**src/rtl/seq_div16.sv**
```systemverilog
// seq_div16: multi-cycle restoring divider, one subtract-and-compare step per clock.
// Produces quotient and remainder of dividend / divisor with a start/busy/done
// handshake. Define SEQ_DIV16_SIGNED_EN to add a signed_op input that selects
// two's-complement (truncating) division on the same unsigned engine.
module seq_div16 #(
  parameter int unsigned WIDTH = 16
) (
  input  logic             clk,
  input  logic             rst,
  input  logic             start,
`ifdef SEQ_DIV16_SIGNED_EN
  input  logic             signed_op,
`endif
  input  logic [WIDTH-1:0] dividend,
  input  logic [WIDTH-1:0] divisor,
  output logic             busy,
  output logic             done,
  output logic [WIDTH-1:0] quotient,
  output logic [WIDTH-1:0] remainder,
  output logic             div_by_zero
);

  localparam int unsigned CW = $clog2(WIDTH);

  localparam logic [1:0] S_IDLE   = 2'd0;
  localparam logic [1:0] S_CALC   = 2'd1;
  localparam logic [1:0] S_FINISH = 2'd2;

  logic [1:0]       state;
  logic [CW-1:0]    cnt;
  logic [WIDTH-1:0] rem_q;     // partial remainder
  logic [WIDTH-1:0] shf_q;     // dividend bits out at the top, quotient bits in at the bottom
  logic [WIDTH-1:0] dsr_q;     // captured divisor magnitude
  logic [WIDTH-1:0] dvd_q;     // captured dividend as presented (divide-by-zero remainder)
  logic             dbz_q;     // captured divisor was zero
  logic             neg_quo_q; // negate quotient at FINISH
  logic             neg_rem_q; // negate remainder at FINISH

  logic             done_q;
  logic [WIDTH-1:0] quo_q;
  logic [WIDTH-1:0] rmd_q;
  logic             dbz_out_q;

  logic [WIDTH:0]   shifted;
  logic [WIDTH:0]   trial;
  logic             borrow;

  logic [WIDTH-1:0] dvd_mag;
  logic [WIDTH-1:0] dsr_mag;
  logic             neg_quo;
  logic             neg_rem;
  logic             dsr_zero;

  logic [WIDTH-1:0] res_quo;
  logic [WIDTH-1:0] res_rem;

  // Operand conditioning at capture: magnitudes and result sign flags.
  always_comb begin
    dvd_mag  = dividend;
    dsr_mag  = divisor;
    neg_quo  = 1'b0;
    neg_rem  = 1'b0;
    dsr_zero = (divisor == '0);
`ifdef SEQ_DIV16_SIGNED_EN
    if (signed_op) begin
      if (dividend[WIDTH-1]) begin
        dvd_mag = '0 - dividend;
      end
      if (divisor[WIDTH-1]) begin
        dsr_mag = '0 - divisor;
      end
      neg_quo = dividend[WIDTH-1] ^ divisor[WIDTH-1];
      neg_rem = dividend[WIDTH-1];
    end
`endif
  end

  // One restoring step: shift in the next dividend bit, trial-subtract the divisor.
  // The top bit of rem_q can be dropped: before the last step the remainder is
  // bounded by the consumed dividend prefix, which is below 2^(WIDTH-1).
  always_comb begin
    shifted = {1'b0, rem_q[WIDTH-2:0], shf_q[WIDTH-1]};
    trial   = shifted - {1'b0, dsr_q};
    borrow  = trial[WIDTH];
  end

  // Result formation for the FINISH load, including sign fix-up and divide-by-zero.
  always_comb begin
    res_quo = shf_q;
    res_rem = rem_q;
    if (dbz_q) begin
      res_quo = '1;
      res_rem = dvd_q;
    end else begin
      if (neg_quo_q) begin
        res_quo = '0 - shf_q;
      end
      if (neg_rem_q) begin
        res_rem = '0 - rem_q;
      end
    end
  end

  // Control state machine and iteration counter.
  // cnt is loaded with WIDTH-1 and the last step is the one taken with cnt==0,
  // giving exactly WIDTH CALC cycles.
  always_ff @(posedge clk) begin
    if (rst) begin
      state <= S_IDLE;
      cnt   <= '0;
    end else begin
      case (state)
        S_IDLE: begin
          if (start) begin
            cnt   <= CW'(WIDTH - 1);
            state <= dsr_zero ? S_FINISH : S_CALC;
          end
        end
        S_CALC: begin
          cnt <= cnt - 1'b1;
          if (cnt == '0) begin
            state <= S_FINISH;
          end
        end
        S_FINISH: begin
          state <= S_IDLE;
        end
        default: begin
          state <= S_IDLE;
        end
      endcase
    end
  end

  // Datapath registers: operand capture in IDLE, shift/subtract in CALC.
  always_ff @(posedge clk) begin
    if (rst) begin
      rem_q     <= '0;
      shf_q     <= '0;
      dsr_q     <= '0;
      dvd_q     <= '0;
      dbz_q     <= 1'b0;
      neg_quo_q <= 1'b0;
      neg_rem_q <= 1'b0;
    end else begin
      if (state == S_IDLE) begin
        if (start) begin
          rem_q     <= '0;
          shf_q     <= dvd_mag;
          dsr_q     <= dsr_mag;
          dvd_q     <= dividend;
          dbz_q     <= dsr_zero;
          neg_quo_q <= neg_quo;
          neg_rem_q <= neg_rem;
        end
      end else if (state == S_CALC) begin
        shf_q <= {shf_q[WIDTH-2:0], ~borrow};
        rem_q <= borrow ? shifted[WIDTH-1:0] : trial[WIDTH-1:0];
      end
    end
  end

  // Result registers and done pulse, loaded only in FINISH.
  always_ff @(posedge clk) begin
    if (rst) begin
      done_q    <= 1'b0;
      quo_q     <= '0;
      rmd_q     <= '0;
      dbz_out_q <= 1'b0;
    end else begin
      done_q <= 1'b0;
      if (state == S_FINISH) begin
        done_q    <= 1'b1;
        quo_q     <= res_quo;
        rmd_q     <= res_rem;
        dbz_out_q <= dbz_q;
      end
    end
  end

  assign busy        = (state == S_CALC);
  assign done        = done_q;
  assign quotient    = quo_q;
  assign remainder   = rmd_q;
  assign div_by_zero = dbz_out_q;

endmodule

```
**config.mk**
```make
export PLATFORM = asap7
export DESIGN_NAME = seq_div16
export DESIGN_NICKNAME = d
export VERILOG_FILES = /design/src/rtl/seq_div16.sv
export SDC_FILE = /design/constraint.sdc
export NUM_CORES = 1
export LEC_CHECK = 0
export BUFFER_PORTS_ARGS = -buffer_cell BUFx2_ASAP7_75t_R
export CAP_MARGIN = 30
export CELL_PAD_IN_SITES_DETAIL_PLACEMENT = 1
export CELL_PAD_IN_SITES_GLOBAL_PLACEMENT = 1
export CORE_ASPECT_RATIO = 2
export CORE_UTILIZATION = 40
export CORNER = BC
export DETAILED_ROUTE_END_ITERATION = 10
export GPL_ROUTABILITY_DRIVEN = 0
export PLACE_DENSITY = 0.82
export SLEW_MARGIN = 10
export SYNTH_ARGS = -nofsm -noshare
export SYNTH_HDL_FRONTEND = slang
export SYNTH_SLANG_ARGS = --single-unit
```
**constraint.sdc**
```tcl
# times in ps, capacitances in fF
create_clock -name clk -period 410 [get_ports clk]
set_input_delay 41 -clock clk [delete_from_list [all_inputs] [get_ports clk]]
set_output_delay 41 -clock clk [all_outputs]
set_load 10 [all_outputs]
```
== After elaboration in Yosys (flattened, before gate mapping) ==
Index checks and enable logic that the tools add are counted.

* Register bits: 105
* Bits of input ports: 35
* Output and inout bits: 35
* Logic and storage cells: 41

* $add $sub $neg: 2
* Equal/unequal tests: 4
* Muxes and demuxes: 16
* Bitwise operators: 1
* Reductions and logical operators: 7

{| class="wikitable"
|+ Operators by type and width
! kind !! number
|-
| two-way mux 16 bit || 9
|-
| subtractor 16 x 16 -> 17 bit || 1
|-
| logical NOT 16 bit || 1
|-
| one-hot mux 4 bit (2 select lines) || 1
|-
| two-way mux 2 bit || 3
|-
| AND reduction 2 bit || 3
|-
| logical NOT 4 bit || 1
|-
| two-way mux 4 bit || 1
|-
| one-hot mux 2 bit (2 select lines) || 1
|-
| subtractor 4 x 1 -> 4 bit (second input constant) || 1
|-
| == test 2 x 1 -> 1 bit (second input constant) || 1
|-
| == test 2 bit (second input constant) || 1
|-
| logical NOT 2 bit || 1
|-
| inequality test 2 x 1 -> 1 bit (second input constant) || 1
|-
| inequality test 2 bit (second input constant) || 1
|-
| nonzero test 2 bit || 1
|-
| two-way mux 1 bit || 1
|-
| NOT 1 bit || 1
|}

== Depth between registers and ports, before layout ==
Gate-level depths: netlist (run 1).

* Depth after elaboration: 4
* Mapped depth: 12
* Depth with buffers taken out: 11

== Worst setup path after synthesis (run 1) ==
OpenSTA, ideal clock, no wires.

* Path kind: register -> register
* Start: register dsr_q[0]
* End: register rem_q[3]
* Setup time: 14.1 ps
* Data arrival time: 256.1 ps
* Data required time: 395.9 ps
* Path slack: 139.8 ps
* Cell stages (with the launch flop): 13
* Path buffers: 1
* Period minus slack after synthesis: 270.2 ps
* Path through: DFFHQNx1 -> INVx1 -> NAND2x1 -> FAx1 -> INVx1 -> MAJx2 -> AO211x2 -> AND3x1 -> OA21x2 -> OA21x2 -> BUFx6f -> OR4x1 -> NAND3x1

* Longest elaborated chain between the ends: 4

{| class="wikitable"
|+ Ends and longest elaborated chain
! item !! RTL line !! text
|-
| start, declared || 33 || <nowiki>logic [WIDTH-1:0] dsr_q;</nowiki>
|-
| start signal, assigned || 150 || <nowiki>dsr_q <= dsr_mag;</nowiki>
|-
| subtractor 16 x 16 -> 17 bit || 83 || <nowiki>trial = shifted - {1'b0, dsr_q};</nowiki>
|-
| two-way mux 16 bit || 158 || <nowiki>rem_q <= borrow ? shifted[WIDTH-1:0] : trial[WIDTH-1:0];</nowiki>
|-
| two-way mux 16 bit || 156 || <nowiki>end else if (state == S_CALC) begin</nowiki>
|-
| two-way mux 16 bit || 146 || <nowiki>if (state == S_IDLE) begin</nowiki>
|-
| end signal, assigned || 158 ||
|-
| end, declared || 31 || <nowiki>logic [WIDTH-1:0] rem_q;</nowiki>
|}

No other way between the ends. The select of a mux whose other input is x is not followed.
A chain may end at the register's enable or synchronous reset.

== Worst setup path in the final report (run 1) ==
* Start: register state[0]
* End: output port busy

* Longest elaborated chain between the ends: 1

{| class="wikitable"
|+ Ends and longest elaborated chain
! item !! RTL line !! text
|-
| start, declared || 29 || <nowiki>logic [1:0] state;</nowiki>
|-
| start signal, assigned || 116 || <nowiki>state <= dsr_zero ? S_FINISH : S_CALC;</nowiki>
|-
| == test 2 x 1 -> 1 bit || 181 || <nowiki>assign busy = (state == S_CALC);</nowiki>
|-
| end, declared || 16 || <nowiki>output logic busy,</nowiki>
|}

No other way between the ends.

==> results of run 1 <==
## cells in the mapped netlist (2+ instances only)
master	instances	share of area
NOR3x1	2	0.0039
OA211x2	45	0.064
OA31x2	2	0.0054
INVx1	93	0.050
OA21x2	11	0.014
DFFHQNx1	105	0.38
MAJx2	9	0.015
AND3x1	23	0.025
OA33x2	4	0.0072
XOR2x2	3	0.0059
AO221x1	19	0.034
OR3x1	14	0.015
AO211x2	2	0.0057
NOR2x1	5	0.0054
NAND2x1	44	0.047
AO21x1	68	0.073
AOI211x1	3	0.0064
INVx2	2	0.0014
OR5x1	2	0.0029
OAI21x1	24	0.034
OAI22x1	17	0.030
OA222x2	2	0.0043
BUFx3	2	0.0021
OR4x1	4	0.0050
AO22x1	2	0.0032
BUFx2	41	0.037
XNOR2x1	2	0.0043
XNOR2x2	19	0.037
OR2x2	11	0.012
AND4x1	3	0.0038
AO32x1	6	0.0086
AND2x2	40	0.043
## final cells by class
type	instances	share of cell area
Sequential cell	105	0.339
Multi-Input combinational cell	394	0.479
Tap cell	148	0.0478
Timing Repair Buffer	76	0.0631
Clock inverter	3	0.00355
Clock buffer	13	0.0210
Inverter	95	0.0463
## cell families after synthesis
group | after synthesis | share of synthesized area
xor gates and xnor gates | 24 | 0.0477
adders and majority gates | 10 | 0.0170
and+or+nand+nor | 150 | 0.167
buffers and inverters | 139 | 0.0921
DFF | 105 | 0.376
AOI/OAI and AO/OA | 210 | 0.300
## state kept, by name (all words and copies together) (netlist names)
| signal | flops |
|---|---|
| cnt | 4 |
| dbz_q | 1 |
| div_by_zero | 1 |
| done | 1 |
| dsr_q | 16 |
| dvd_q | 16 |
| quotient | 16 |
| rem_q | 16 |
| remainder | 16 |
| shf_q | 16 |
| state | 2 |
## worst reg2reg max path: stages (launching register included)
cell and delay (ps):
DFFHQNx1 39, BUFx3 26, INVx1 52, NAND2x1 67, INVx1 38, NAND2x1 32, OA222x2 32, AOI211x1 8
## routing by layer
layer,wire [um],vias up,GRT usage
M1,-,2284,-
M3,1080,224,0.209
M7,0,-,0
M4,97,55,0.0228
M2,600,3231,0.147
M6,0,0,0
M5,102,0,0.0392
## power groups by stage
stage	registers [mW]	logic [mW]	clock network, mW
after floorplan	0.460	0.239	0
after global placement	0.466	0.261	0
after detailed placement	0.467	0.265	0
after CTS	0.452	0.265	0.268
after global routing	0.454	0.276	0.277
final	0.452	0.266	0.266
## final timing paths
| path | from | end | slack, ps | cells after the start |
|---|---|---|---|---|
| worst max-delay path | state[0] | busy | 59 | 5 |
| worst min-delay path | divisor[5] | dsr_q[5] | 8 | 2 |
| worst max register to register | state[0] | rem_q[8] | 113 | 7 |
| worst min register to register | quotient[10] | quotient[10] | 35 | 1 |
==> reports/qor.yml, run 1 <==
routedWlPerCell_um: 2.26
fp-row-count: 74
syn_inst: 638
tritoncts: "built"
hold_slack_ps: 7.98
path_class: "reg -> out"
hp-class: "in -> reg"
max_cap_violations: 0
final-max-slew-violation-count: 0
dpl.hpwl_um: 1510
area_growth_pct: 11.0
drc: 0
finalHoldViolCount: 0
numCtsBuffers: 9
arrival_ps: 310
syn_avg_cell_area_sq_um: 0.128
crit_family: "buffers and inverters"
tightest_slew_ps: 138
finalCriticalPeriod_ps: 351
design_area_sq_um: 90.3
dpl_cell_area_sq_um: 88.1
skew_ps: 3.90
combPwrFrac: 0.270
status: "complete, no violations"
synth_cell_types: 41
antenna_cells: 0
final_common_cell: "DFFHQNx1"
track_usage: 0.0872
power_frac_seq: 0.460
wirelength_um: 1880
setup_viol: 0
ys.flop_type: "DFFHQNx1"
io_buffers: 69
synth_seq_area_share: 0.376
p_sw_frac: 0.308
final_cell_mix: "DFFHQNx1, INVx1, BUFx2, AO21x1, OA211x2"
fin_crit_sh: 0.857
path_clk_slew_ps: 24
num-fill-cells: 1323
grt_overflow: 0
synthArstFlopShare: 0
grt_max_degree: 37
dp_slack_ps: 115
clock_latency_ps: 52
htreeDepth: 3
final_cell_count_no_fill: 834
grt_pass1_wl_um: 2930
routed-via-count: 5794
syn_area_sq_um: 81.4
dp_cells: 818
path_cells: "BUFx3 > INVx1 > NAND2x1 > INVx1 > BUFx2"
hold_buffers: 0
multiInputGateArea_sq_um: 43.3
coreArea_sq_um: 201
drt-initial-drc-count: 177
cp_data_required_time_ps: 369
dr.pass1.iters: 4
ios: 70
final_core_util: 0.450
cts_setup_buffers: 0
p_int_uw: 681
leakagePower_nw: 56.6
power_uw: 984
drive_gt1_frac: 0.360
powerDensity_nw_per_um2: 10900
crit_path_top_delay_cell: "NAND2x1"
vias_per_cell: 6.95
p_clk_frac: 0.270
die_h_um: 22.2
slew_headroom: 0.569
cts_buffer_depth: 2
crit_path_start_kind: "flip-flop"
crit_path_frequent_cell: "INVx1"
yosys_warnings: 1
syn_nets: 674
layout.nets: 717
cp_max_fo: 22
slowest_delay_ps: 64
start_util: 0.406
timing.fmax_mhz: 2850
critPathCaptureType: "output pin"
grt_pass1_vias: 5712
p_switching_uw: 303
rsz0062_at_grt: "no"
ant_nets: 0
peakVddDrop_mv: 3.21
layout.area.seq_sq_um: 30.6
numClockSinks: 105
clock-root-buffer: "BUFx4"
finalWorstSetupSlack_ps: 58.6
setup_tns_ps: 0
design.die.area_sq_um: 268
die_x_um: 12.1
cts_resized: 0
synth-seq-cells: 105
cp_num_buf_inv: 4
Power figures use the tool's default switching activity.
==> run 2: changes to the inputs <==
==> config.mk (replaced) <==
export PLATFORM = asap7
export DESIGN_NAME = seq_div16
export DESIGN_NICKNAME = d
export VERILOG_FILES = /design/src/rtl/seq_div16.sv
export SDC_FILE = /design/constraint.sdc
export NUM_CORES = 1
export LEC_CHECK = 0
export BUFFER_PORTS_ARGS = -buffer_cell BUFx2_ASAP7_75t_R
export CAP_MARGIN = 30
export CORE_ASPECT_RATIO = 2
export CORE_UTILIZATION = 40
export CORNER = BC
export DETAILED_ROUTE_END_ITERATION = 10
export GPL_ROUTABILITY_DRIVEN = 0
export PLACE_DENSITY = 0.7
export SLEW_MARGIN = 20
export SYNTH_ARGS = -nofsm -noshare
export SYNTH_HDL_FRONTEND = slang
export SYNTH_SLANG_ARGS = --single-unit
==> run 2 against run 1 <==
Design area increased by 0.37%; setup slack better by 17 ps; maximum frequency grew 5.0%; clock power is 6% higher; register-to-register slack improved by 8 ps; die area unchanged; cell count did not move; total power is 1.8% higher; sequential power barely moved; utilization is 0.17 points higher; hold slack worse by 0.87 ps; sequential share of layout area shrank 0.13 points; critical path type unchanged.
==> reports/qor.yml, run 2 (synthesized netlist as in run 1, its figures left out) <==
grt_pass1_wl_um: 2860
final_cell_mix: "DFFHQNx1, INVx1, BUFx2, AO21x1, OA211x2"
path_cells: "INVx1 > NAND2x1 > INVx1 > BUFx2"
dr.pass1.iters: 4
dpl.hpwl_um: 1440
finalCriticalPeriod_ps: 335
wirelength_um: 1850
grt_max_degree: 37
tritoncts: "built"
slowest_delay_ps: 67
cts_resized: 0
rsz0062_at_grt: "no"
dp_slack_ps: 122
hp-class: "in -> reg"
fin_crit_sh: 0.816
slew_headroom: 0.567
peakVddDrop_mv: 4.45
timing.fmax_mhz: 2990
cp_max_fo: 22
layout.nets: 717
leakagePower_nw: 56.6
tightest_slew_ps: 138
skew_ps: 4.12
die_h_um: 22.2
path_class: "reg -> out"
final_common_cell: "DFFHQNx1"
track_usage: 0.0848
path_clk_slew_ps: 25
die_x_um: 12.1
grt_overflow: 0
numClockSinks: 105
cts_buffer_depth: 2
clock-root-buffer: "BUFx4"
crit_path_frequent_cell: "INVx1"
num-fill-cells: 1034
start_util: 0.406
crit_path_start_kind: "flip-flop"
power_mw: 1.00
crit_path_top_delay_cell: "NAND2x1"
hold_buffers: 0
finalWorstSetupSlack_ps: 75.3
routedWlPerCell_um: 2.21
cts_setup_buffers: 0
cp_data_required_time_ps: 369
antenna_cells: 0
io_buffers: 69
arrival_ps: 294
setup_viol: 0
layout.area.seq_sq_um: 30.6
finalHoldViolCount: 0
drive_gt1_frac: 0.360
critPathCaptureType: "output pin"
grt_pass1_vias: 5616
max_cap_violations: 0
final-max-slew-violation-count: 0
final_core_util: 0.452
routed-via-count: 5839
multiInputGateArea_sq_um: 43.3
area_growth_pct: 11.4
status: "complete, no violations"
ant_nets: 0
cp_num_buf_inv: 3
clock_latency_ps: 53
htreeDepth: 3
crit_family: "buffers and inverters"
drc: 0
coreArea_sq_um: 201
design.die.area_sq_um: 268
powerDensity_nw_per_um2: 11000
ios: 70
setup_tns_ps: 0
numCtsBuffers: 9
vias_per_cell: 7.00
drt-initial-drc-count: 151
fp-row-count: 74
[run 2: changes by cell type in the layout (fill, tap and decap cells not counted), sizes merged]
cell     delta
CKINVDC     +1
INV         -1
[run 2: report_power, final]
group | switching (mW) | leakage, nW | internal [mW]
sequential | 0.0301 | 17.1 | 0.422
combinational | 0.135 | 37.4 | 0.131
clock | 0.138 | 2.11 | 0.145
total | 0.303 | 56.6 | 0.698
[run 2: final timing paths]
check	start	endpoint	slack, ps	depth (start not counted)
worst max-delay path	state[0]	busy	75	4
worst min-delay path	divisor[8]	dsr_q[8]	7	2
worst max register to register	dsr_q[0]	rem_q[10]	121	11
worst min register to register	quotient[14]	quotient[14]	35	1
[run 2: through the flow]
step | hold slack (ps) | cells | cell area [sq um]
finish | 7.10 | 834 | 90.7
global route | 4.08 | 834 | 90.7
CTS | 6.22 | 834 | 90.7
detailed placement | 35.0 | 818 | 88.0
global placement | 34.7 | 818 | 88.0
floorplan | 34.0 | 638 | 81.4
[run 2: worst register-to-register path: stages (launching register included)]
cell and delay, ps:
DFFHQNx1 51, INVx1 17, NAND2x1 15, FAx1 23, INVx1 13, MAJx2 21, AO211x2 22, AND3x1 23
OA21x2 23, OA21x2 32, AND4x1 27, AO221x1 15
[run 2: area by class of cell]
type / count / share of cell area
Sequential cell: 105 / 0.338
Clock inverter: 3 / 0.00515
Multi-Input combinational cell: 394 / 0.477
Clock buffer: 13 / 0.0236
Inverter: 95 / 0.0462
Tap cell: 148 / 0.0476
Timing Repair Buffer: 76 / 0.0622
[run 2: routing by layer]
layer / vias up / track usage / routed length (um)
M1: 2283 / - / -
M2: 3232 / 0.152 / 607
M3: 285 / 0.209 / 1080
M4: 37 / 0.0183 / 115
M5: 2 / 0.0248 / 44
M6: 0 / 0 / 0
M7: - / 0 / 0
==> run 3: changes to the inputs <==
--- a/config.mk
+++ b/config.mk
@@ -5,6 +5,7 @@
 export SDC_FILE = /design/constraint.sdc
 export NUM_CORES = 1
 export LEC_CHECK = 0
+export ABC_AREA = 1
 export BUFFER_PORTS_ARGS = -buffer_cell BUFx2_ASAP7_75t_R
 export CAP_MARGIN = 30
 export CORE_ASPECT_RATIO = 2
@@ -12,7 +13,7 @@
 export CORNER = BC
 export DETAILED_ROUTE_END_ITERATION = 10
 export GPL_ROUTABILITY_DRIVEN = 0
-export PLACE_DENSITY = 0.7
+export PLACE_DENSITY = 0.72
 export SLEW_MARGIN = 20
 export SYNTH_ARGS = -nofsm -noshare
 export SYNTH_HDL_FRONTEND = slang
==> constraint.sdc (replaced) <==
# times in ps, capacitances in fF
create_clock -name clk -period 290 [get_ports clk]
set_input_delay 29 -clock clk [delete_from_list [all_inputs] [get_ports clk]]
set_output_delay 29 -clock clk [all_outputs]
set_load 10 [all_outputs]
==> run 3 against run 2 <==
Sequential cell count stayed put; setup slack worse by 52 ps; hold slack got worse by 4.4 ps; critical path depth up 8; design area increased by 9.2%; first-iteration DRC count fell by 52%; cell count is 14% higher; total power grew 54%; synthesized area increased by 6.3%; clock skew about the same; sequential share of layout area decreased by 2.8 points; register-to-register slack worse by 98 ps; critical endpoint is now rem_q[11]; largest cell class unchanged.
==> reports/qor.yml, run 3 <==
path_class: "reg -> reg"
wirelength_um: 1900
layout.nets: 830
cp_max_fo: 13
yosys.area.top_type: "DFFHQNx1"
leakagePower_nw: 58.8
synth_commonest_cells: "INVx1, DFFHQNx1, NAND2x1"
powerDensity_nw_per_um2: 15600
track_usage: 0.0831
die_h_um: 22.8
drive_gt1_frac: 0.287
critPathCaptureType: "flip-flop"
synth_most_common_cell: "INVx1"
tightest_slew_ps: 158
arrival_ps: 306
synth.area.top_cells: "DFFHQNx1, AOI21x1, NAND2x1"
grt_pass1_vias: 6025
tritoncts: "built"
path_clk_slew_ps: 24
htreeDepth: 3
ant_nets: 0
synthArstFlopShare: 0
timing.fmax_mhz: 3750
dp_slack_ps: 32.3
dp_cells: 889
hp-start: "divisor[7]"
drc: 0
skew_ps: 4.13
hp-class: "in -> reg"
fp-row-count: 76
cp_data_required_time_ps: 329
ios: 70
design.die.area_sq_um: 283
final_cell_mix: "BUFx2, INVx1, DFFHQNx1, NAND2x1, AOI21x1"
synth_seq_area_share: 0.354
dr.pass1.iters: 4
io_buffers: 69
syn_inst: 699
final_cell_count_no_fill: 951
final-max-slew-violation-count: 0
routedWlPerCell_um: 2.00
finalCriticalPeriod_ps: 267
setup_tns_ps: 0
startpoint: "rem_q[0]"
ys.flop_type: "DFFHQNx1"
rsz0062_at_grt: "no"
finalHoldViolCount: 0
cts_buffer_depth: 2
grt_pass1_wl_um: 2950
max_cap_violations: 0
clock-root-buffer: "BUFx4"
synth-seq-cells: 105
grt_overflow: 0
numCtsBuffers: 9
start_util: 0.407
syn_nets: 735
finalWorstSetupSlack_ps: 23.1
peakVddDrop_mv: 4.20
final_common_cell: "BUFx2"
drt-initial-drc-count: 73
die_x_um: 12.4
setup_viol: 0
routed-via-count: 6211
yosys_warnings: 1
clock_latency_ps: 52
numClockSinks: 105
synth_top_area_share: 0.354
grt_max_degree: 52
crit_path_start_kind: "flip-flop"
dpl.hpwl_um: 1370
antenna_cells: 0
vias_per_cell: 6.53
status: "complete, no violations"
power_mw: 1.54
syn_area_sq_um: 86.5
coreArea_sq_um: 213
syn_avg_cell_area_sq_um: 0.124
synth_cell_types: 28
slew_headroom: 0.505
area_growth_pct: 14.4
num-fill-cells: 1104
fin_crit_sh: 0.920
r2r-start: "rem_q[0]"
==> run 3: changes by cell type after synthesis, sizes merged, moves of 20 or more <==
cell | previous run | this run
AOI21 | 1 | 84
NAND2 | 44 | 97
OAI21 | 24 | 46
AO22 | 3 | 32
NOR2 | 5 | 36
AND2 | 40 | 12
AO21 | 68 | 35
OA211 | 45 | 4
OA21 | 11 | 31
==> run 3: cell families (layout without fill, tap and decap cells) <==
family / after synthesis / count (layout) / share of synthesized area
flip-flops: 105 / 105 / 0.354
AO/OA/AOI/OAI: 251 / 251 / 0.328
XOR/XNOR: 27 / 27 / 0.0500
adder cells (fa/ha/maj): 1 / 1 / 0.00236
buffers and inverters: 152 / 252 / 0.0967
AND/OR/NAND/NOR: 163 / 163 / 0.169
==> run 3: worst paths after layout <==
kind                             endpoint  depth (start not counted)  slack [ps]
worst max-delay path            rem_q[11]                         12          23
worst min-delay path             dsr_q[7]                          3           3
worst max register to register  rem_q[11]                         12          23
worst min register to register  dvd_q[15]                          1          38
==> run 3: stage by stage <==
| step | instance area (sq um) | hold slack, ps | utilization |
|---|---|---|---|
| after floorplan | 86.5 | 31.7 | - |
| after global placement | 93.5 | 37.6 | 0.440 |
| after detailed placement | 93.5 | 37.9 | 0.440 |
| after CTS | 98.9 | 0.00690 | 0.465 |
| after global routing | 99.0 | 0.226 | 0.465 |
| final | 99.0 | 2.71 | 0.465 |
==> run 3: final cells by class <==
type                       count  area (sq um)  share of cell area
multi-input combinational    442          47.6               0.480
tap                          152          4.43              0.0448
clock inverter                 3         0.335             0.00339
sequential                   105          30.6               0.309
timing repair buffer         127          9.49              0.0959
clock buffer                  13          1.78              0.0180
inverter                     109          4.78              0.0483
==> run 3: timing repair <==
action | 4_1_cts | 5_1_grt
hold endpoints to repair | 32 | 2
gates resized for setup | 0 | 0
setup buffers | 0 | 0
hold buffers | 44 | 2
==> run 3: per-layer routing <==
layer / global-route usage / wire length, um / vias to the layer above
M2: 0.157 / 654 / 3477
M5: 0.0288 / 57 / 0
M1: - / - / 2476
M7: 0 / 0 / -
M3: 0.195 / 1100 / 216
M4: 0.0166 / 89 / 42
M6: 0 / 0 / 0
==> run 3: worst max-delay path: stages, from the launching register on <==
cell and delay [ps]:
DFFHQNx1 52, INVx1 25, FAx1 22, INVx1 14, OAI21x1 10, AOI21x1 20, NAND2x1 13, AOI21x1 18
NOR2x2 10, BUFx3 26, AOI21x1 16, OAI21x1 11, AOI21x1 9
==> run 3: where the power goes <==
group          switching [mW]  internal, mW  leakage [nW]
registers              0.0431         0.603          17.1
logic                   0.311         0.214          39.9
clock network           0.201         0.166          1.78
total                   0.556         0.984          58.8
